### src/rtl/fp16_pkg.sv
// Shared binary16 constants and field layout for the int/fp conversion datapath.
package fp16_pkg;

  localparam int          FP16_BIAS    = 15;
  localparam int          FP16_EXP_W   = 5;
  localparam int          FP16_FRAC_W  = 10;
  localparam logic [15:0] FP16_POS_INF = 16'h7C00;

  typedef struct packed {
    logic                   sign;
    logic [FP16_EXP_W-1:0]  exp;
    logic [FP16_FRAC_W-1:0] frac;
  } fp16_t;

endpackage

### src/rtl/fp_int2fp.sv
// Combinational unsigned 16-bit integer to binary16 converter, round to nearest-even.
module fp_int2fp
  import fp16_pkg::*;
(
  input  logic [15:0] i_int,
  output fp16_t       o_fp,
  output logic        o_inexact
);

  logic [3:0]  w_pos;
  logic [15:0] w_norm;
  logic        w_nonzero;
  logic        w_guard;
  logic        w_sticky;
  logic        w_rnd_up;
  logic [10:0] w_frac_sum;
  logic [4:0]  w_exp;

  always_comb begin
    w_pos = '0;
    for (int i = 0; i < 16; i++) begin
      if (i_int[i]) w_pos = 4'(i);
    end
  end

  // Left-justify so the leading one sits at bit 15; zero input stays zero.
  assign w_norm    = i_int << (4'd15 - w_pos);
  assign w_nonzero = w_norm[15];
  assign w_guard   = w_norm[4];
  assign w_sticky  = |w_norm[3:0];
  assign w_rnd_up  = w_guard & (w_sticky | w_norm[5]);

  // Carry out of the fraction bumps the exponent; the fraction wraps to zero.
  assign w_frac_sum = {1'b0, w_norm[14:5]} + 11'(w_rnd_up);
  assign w_exp      = 5'(w_pos) + 5'(FP16_BIAS) + 5'(w_frac_sum[10]);

  always_comb begin
    o_fp      = '0;
    o_inexact = 1'b0;
    if (w_nonzero) begin
      o_inexact = w_guard | w_sticky;
      if (w_exp == 5'd31) begin
        o_fp = FP16_POS_INF;
      end else begin
        o_fp.exp  = w_exp;
        o_fp.frac = w_frac_sum[9:0];
      end
    end
  end

endmodule

### src/rtl/fp_fp2int.sv
// Two-lane registered converter: unsigned int -> binary16 (RNE) and binary16 -> unsigned int
// (truncate, saturate). Both lanes share one valid and one output register stage.
module fp_fp2int
  import fp16_pkg::*;
(
  input  logic        clk,
  input  logic        rst_n,
  input  logic        in_valid,
  input  logic [15:0] int_in,
  input  logic [15:0] fp_in,
  output logic        out_valid,
  output logic [15:0] fp_out,
  output logic [15:0] int_out,
  output logic        fp_inexact,
  output logic        int_sat
);

  fp16_t       w_fp_res;
  logic        w_fp_inexact;
  fp16_t       w_fp_in;
  logic [3:0]  w_e;
  logic [15:0] w_sig;
  logic [15:0] w_int_res;
  logic        w_int_sat;

  logic        r_valid;
  logic [15:0] r_fp_out;
  logic [15:0] r_int_out;
  logic        r_fp_inexact;
  logic        r_int_sat;

  fp_int2fp u_int2fp (
    .i_int     (int_in),
    .o_fp      (w_fp_res),
    .o_inexact (w_fp_inexact)
  );

  assign w_fp_in = fp_in;
  // Unbiased exponent; only consulted once exp >= bias, so it lands in 0..15.
  assign w_e     = 4'(w_fp_in.exp - 5'(FP16_BIAS));
  assign w_sig   = {5'b0, 1'b1, w_fp_in.frac};

  always_comb begin
    w_int_res = '0;
    w_int_sat = 1'b0;
    if (w_fp_in.exp == 5'd31) begin
      w_int_sat = 1'b1;
      w_int_res = w_fp_in.sign ? 16'h0000 : 16'hFFFF;
    end else if (w_fp_in.exp >= 5'(FP16_BIAS)) begin
      if (w_fp_in.sign) begin
        w_int_sat = 1'b1;
      end else if (w_e <= 4'd10) begin
        w_int_res = w_sig >> (4'd10 - w_e);
      end else begin
        w_int_res = w_sig << (w_e - 4'd10);
      end
    end
  end

  always_ff @(posedge clk or negedge rst_n) begin
    if (!rst_n) begin
      r_valid      <= 1'b0;
      r_fp_out     <= '0;
      r_int_out    <= '0;
      r_fp_inexact <= 1'b0;
      r_int_sat    <= 1'b0;
    end else begin
      r_valid <= in_valid;
      if (in_valid) begin
        r_fp_out     <= w_fp_res;
        r_int_out    <= w_int_res;
        r_fp_inexact <= w_fp_inexact;
        r_int_sat    <= w_int_sat;
      end
    end
  end

  assign out_valid  = r_valid;
  assign fp_out     = r_fp_out;
  assign int_out    = r_int_out;
  assign fp_inexact = r_fp_inexact;
  assign int_sat    = r_int_sat;

endmodule

### config.mk
export PLATFORM = asap7
export DESIGN_NAME = fp_fp2int
export DESIGN_NICKNAME = d
export VERILOG_FILES = /design/src/rtl/fp16_pkg.sv /design/src/rtl/fp_int2fp.sv /design/src/rtl/fp_fp2int.sv
export SDC_FILE = /design/constraint.sdc
export NUM_CORES = 1
export LEC_CHECK = 0
export ABC_AREA = 0
export BUFFER_PORTS_ARGS = -buffer_cell BUFx3_ASAP7_75t_R
export CAP_MARGIN = 40
export CELL_PAD_IN_SITES_DETAIL_PLACEMENT = 0
export CELL_PAD_IN_SITES_GLOBAL_PLACEMENT = 2
export CORE_AREA = 2 2 14.9 15.1
export CORNER = TC
export CTS_CLUSTER_SIZE = 10
export DETAILED_ROUTE_END_ITERATION = 12
export DIE_AREA = 0 0 16.9 17.1
export HOLD_SLACK_MARGIN = 12.0
export PLACE_DENSITY = 0.79
export SYNTH_ARGS = -nofsm -noshare
export SYNTH_HDL_FRONTEND = slang
export SYNTH_HIERARCHICAL = 1
export SYNTH_MINIMUM_KEEP_SIZE = 0
export SYNTH_SLANG_ARGS = --single-unit
### constraint.sdc
# times in ps, capacitances in fF
create_clock -name clk -period 480 [get_ports clk]
set_clock_uncertainty 20 [all_clocks]
set_input_delay 48 -clock clk [delete_from_list [all_inputs] [get_ports clk]]
set_output_delay 48 -clock clk [all_outputs]
set_load 3 [all_outputs]
==> results_dict.tcl, run 1 <==
set metrics [dict create \
    reg2reg_to "int_out[2]" \
    cts_root_buf "BUFx4" \
    cp_common_cell "AO21x1" \
    synth_comb_area_leader "compound AO/OA/AOI/OAI gates" \
    cp.depth 14 \
    ant_nets 0 \
    ys.flop_type "DFFASRHQNx1" \
    cts_buffers 5 \
    tns_ps 0 \
    fin_ws_ps 57.0 \
    synth-xor-area-share 0.0378 \
    pre_cts_ws_ps 2.44 \
    synth_area_sq_um 59.7 \
    holdWs_ps 14.5 \
    max_freq_ghz 2.36 \
    critPathMaxFanout 22 \
    cts_sinks 35 \
    route.vias.total 5097 \
    wl_per_cell_um 2.22 \
    rsz0062_at_grt "no" \
    cp_cell_sequence "BUFx3, OR2x2, OA211x2, OAI21x1, BUFx6f, AO21x1, OR2x2, AO21x1, AND4x1, AND5x2, AND3x1, OA21x2, AND2x2, AO21x1" \
    critical-path-max-stage-delay_ps 50 \
    cts.repair.resized 0 \
    yosysMostFrequentCell "AO21x1" \
    drc_errors 0 \
    coreArea_sq_um 162 \
    fin_crit_ps 423 \
    grt_max_degree 36 \
    clk_pin_slew_ps 21 \
    antennaDiodeCount 0 \
    place.port_buffers 69 \
    cp.required_ps 496 \
    finalMaxSlewViolations 0 \
    dp_hpwl_mm 1.23 \
    synth-simple-area-share 0.261 \
    synth.yosys.seq_area_share 0.222 \
    synth_top_cells_by_area "DFFASRHQNx1 (22%), AO21x1 (9.1%), OA211x2 (7.6%)" \
    nets 634 \
    crit_type "input port to flip-flop" \
    synth_commonest_cells "AO21x1 (62), INVx1 (53), AND2x2 (42)" \
    final_util 0.429 \
    synth_top_area_share 0.222 \
    async_reset_ff_frac 1.00 \
    p_total_uw 284 \
    setup_viol 0 \
    r2r_start "int_out[2]" \
    grt_usage 0.0626 \
    status "complete, no violations" \
    min_to "out_valid" \
    hold_class "input port to flip-flop" \
    post-cts-setup-buffer-count 0 \
    avgViaCountPerCell 7.35 \
    hold_viol 0 \
    fp.dieW_um 16.9 \
    pin_count 70 \
    stdcell_count 693 \
    drive_gt1_frac 0.487 \
    grt_pass1_vias 4407 \
    clockBufferDepth 2 \
    cts_tree "done" \
    dieArea_sq_um 289 \
    crit_buf_inv 2 \
    r2r_slack_ps 303 \
    place_area_sq_um 68.8 \
    tightest_slew_ps 180 \
    critPathCaptureType "flip-flop" \
    syn-mean-instance-area_sq_um 0.119 \
    hp-start "in_valid" \
    rr_worst_depth 4 \
    worstPathArrival_ps 439 \
    synth_top_area_cell "DFFASRHQNx1" \
    crit_family "simple AND/OR/NAND/NOR gates" \
    slew_headroom 0.437 \
    first_pass_iters 4 \
    cap_violations 0 \
    rows 47 \
    final_area_sq_um 69.7 \
    ys_warn_count 33 \
    area_delta_synth_final_pct 16.7 \
    cp_slowest_cell "AND5x2" \
    ir_drop_uv 1370 \
    wirelength_mm 1.54 \
    synth_cell_type_count 41 \
    synth-adder-area-share 0 \
    initial_core_util 0.368 \
    grt_pass1_wl_mm 2.39 \
    grt.overflow.total 0 \
    leakagePower_nw 53.2 \
    drt_iter0_markers 227 \
    syn_inst 501 \
    htree_levels 2 \
    ys_seq_elements 35 \
    dp.cells 683 \
    crit_path_start_kind "input port" \
    synth_compound_area_frac 0.387 \
    gp_congestion 0.577 \
    period_share 0.881 \
    dieHeight_um 17.1 \
    clock_latency_ps 54 \
    whs_path_depth 2 \
    p_per_area_nw_per_um2 4080 \
]
layer usage:
metal  routed length, um  share of wire  global-route usage
M3                   662           0.43               0.109
M5                    52          0.034              0.0185
M2                   669           0.43               0.164
M7                     0              0                   0
M4                   156           0.10              0.0146
M6                     0              0                   0
logic make-up after synthesis:
| group | Yosys count |
|---|---|
| simple gates | 166 |
| other cells | 2 |
| compound gates | 195 |
| xor+xnor | 14 |
| flops | 35 |
| buf+inv | 89 |
final cells by class:
| cell class | count | area, sq um |
|---|---|---|
| Tie cell | 36 | 1.57 |
| Tap cell | 94 | 2.74 |
| Fill cell | 871 | 92.7 |
| Clock inverter | 1 | 0.0729 |
| Timing Repair Buffer | 92 | 8.12 |
| Inverter | 54 | 2.38 |
| Clock buffer | 6 | 0.583 |
| Multi-Input combinational cell | 375 | 41.0 |
| Sequential cell | 35 | 13.3 |
placed cells by master, fill, tap and decap left out, types with 5 or more instances in the layout:
master	count
AO211x2	8
AO32x1	5
BUFx4	5
AND2x2	42
NOR2x1	10
OA21x2	32
AND4x1	8
AO221x1	12
XNOR2x2	10
DFFASRHQNx1	35
OR2x2	30
OA22x2	11
OR3x1	23
AND5x1	5
INVx1	53
AO31x2	5
OA211x2	39
BUFx3	87
TIEHIx1	35
AO21x1	62
AOI21x1	7
AND3x1	21
NAND2x1	16
power by group:
group	total, mW	switching [mW]	internal [mW]
Clock	0.0497	0.0279	0.0218
Combinational	0.153	0.0773	0.0759
Sequential	0.0813	0.00312	0.0781
registers in the layout, summed over array words and instances (netlist names):
register    cells
out_valid       1
fp_inexact      1
int_out        16
fp_out         16
int_sat         1
worst max-delay path by stage:
stage,to,from
floorplan,fp_out[10],int_in[5]
global placement,fp_out[11],int_in[14]
detailed placement,fp_out[10],int_in[5]
CTS,fp_out[10],int_in[5]
global route,fp_out[10],int_in[5]
finish,fp_out[10],int_in[5]
what timing repair did:
item,4_1_cts,5_1_grt
setup endpoints to repair,0,0
hold buffers,3,0
endpoints found under the hold margin,36,0
Power figures use the tool's default switching activity.
==> run 2: changes to the inputs <==
- RECOVER_POWER: unset -> 100
==> results_dict.tcl, run 2 (synthesis results as in run 1) <==
set metrics [dict create \
    status "complete, no violations" \
    period_share 0.921 \
    worstPathArrival_ps 459 \
    dieArea_sq_um 289 \
    setup_viol 0 \
    r2r_start "int_out[2]" \
    ant_nets 0 \
    fin_crit_ps 442 \
    clockBufferDepth 2 \
    avgViaCountPerCell 7.35 \
    wl_m4_um 156 \
    finalMaxSlewViolations 0 \
    crit_path_start_kind "input port" \
    grt_pass1_vias 4407 \
    crit_type "input port to flip-flop" \
    p_per_area_nw_per_um2 4060 \
    post-cts-setup-buffer-count 0 \
    gp_congestion 0.577 \
    htree_levels 2 \
    r2r_slack_ps 302 \
    tns_ps 0 \
    grt_pass1_wl_mm 2.39 \
    critical-path-max-stage-delay_ps 51 \
    leakagePower_nw 51.3 \
    rr_worst_depth 4 \
    dr_wl_m3_um 666 \
    layout_common_cells "AO21x1 (63), INVx1 (53), BUFx2 (51)" \
    rows 47 \
    route.vias.total 5096 \
    fp.dieW_um 16.9 \
    area_delta_synth_final_pct 15.2 \
    slew_headroom 0.426 \
    m2Wirelength_um 664 \
    final_area_sq_um 68.8 \
    initial_core_util 0.368 \
    tightest_slew_ps 184 \
    grt_usage 0.0626 \
    cts_buffers 5 \
    grt_max_degree 36 \
    hold_buffers 3 \
    cts_tree "done" \
    hold_class "input port to flip-flop" \
    dp_hpwl_mm 1.23 \
    pin_count 70 \
    hp-start "fp_in[15]" \
    cts_root_buf "BUFx4" \
    cts.repair.resized 0 \
    clock_latency_ps 54 \
    dieHeight_um 17.1 \
    cp_common_cell "AO21x1" \
    crit_buf_inv 2 \
    wirelength_mm 1.54 \
    place_area_sq_um 68.8 \
    crit_family "compound AO/OA/AOI/OAI gates" \
    cp_slowest_cell "AND5x1" \
    critPathMaxFanout 11 \
    n_fill_cell 900 \
    min_to "int_sat" \
    clk_pin_slew_ps 21 \
    reg2reg_to "int_out[2]" \
    drive_gt1_frac 0.484 \
    wl_per_cell_um 2.22 \
    drc_errors 0 \
    antennaDiodeCount 0 \
    first_pass_iters 4 \
    place.port_buffers 69 \
    cp.required_ps 496 \
    rsz0062_at_grt "no" \
    whs_path_depth 3 \
    drt_iter0_markers 208 \
    max_freq_ghz 2.26 \
    cap_violations 0 \
    cp_cell_sequence "BUFx2, OR2x2, AO21x1, AO21x1, AOI21x1, BUFx2, AND2x2, AO221x1, AO221x1, AND5x1, AND3x1, OA21x2, AND2x2, AO21x1" \
    cts_sinks 35 \
    ir_drop_uv 1410 \
    nets 634 \
    critPathCaptureType "flip-flop" \
    grt.overflow.total 0 \
    hold_viol 0 \
    final_common_cell "AO21x1" \
    coreArea_sq_um 162 \
]
## run 2: metrics by stage
step	worst slack, ps	hold slack (ps)	util	instances	total power [mW]
2_1_floorplan	28.1	6.84	-	535	0.197
3_3_place_gp	4.33	45.2	0.424	683	0.236
3_5_place_dp	2.44	45.7	0.424	683	0.237
4_1_cts	60.9	13.8	0.429	693	0.286
5_1_grt	26.9	15.7	0.424	693	0.291
6_report	37.8	17.2	0.424	693	0.279
## run 2: where the power goes
part	internal [mW]	switching (mW)
Sequential	0.0781	0.00313
Clock	0.0218	0.0278
Combinational	0.0716	0.0766
Total	0.171	0.108
## run 2: routing by layer
metal | GRT usage | share of wire
M3 | 0.109 | 0.43
M6 | 0 | 0
M5 | 0.0185 | 0.033
M4 | 0.0146 | 0.10
M7 | 0 | 0
M2 | 0.164 | 0.43
## run 2: worst reg2reg max path, delay by kind of cell, from the launching register on
family             cells  stage delay, ps
AOI/OAI and AO/OA      3              62
DFF                    1              66
and+or+nand+nor        1              15
## run 2: cell type report
cell class,count,area (sq um),share of cell area
Multi-Input combinational cell,375,40.8,0.592
Clock inverter,1,0.0729,0.00106
Inverter,54,2.38,0.0345
Sequential cell,35,13.3,0.193
Clock buffer,6,0.583,0.00847
Tie cell,36,1.57,0.0229
Timing Repair Buffer,92,7.44,0.108
Tap cell,94,2.74,0.0398
## run 2: how the worst max path moves through the flow
stage / start / end / slack, ps / cells after the start
2_1_floorplan: int_in[5] / fp_out[10] / 28 / 14
3_3_place_gp: int_in[14] / fp_out[11] / 4 / 14
3_5_place_dp: int_in[5] / fp_out[10] / 2 / 14
4_1_cts: int_in[5] / fp_out[10] / 61 / 14
5_1_grt: int_in[3] / fp_out[10] / 27 / 14
6_report: int_in[3] / fp_out[10] / 38 / 14
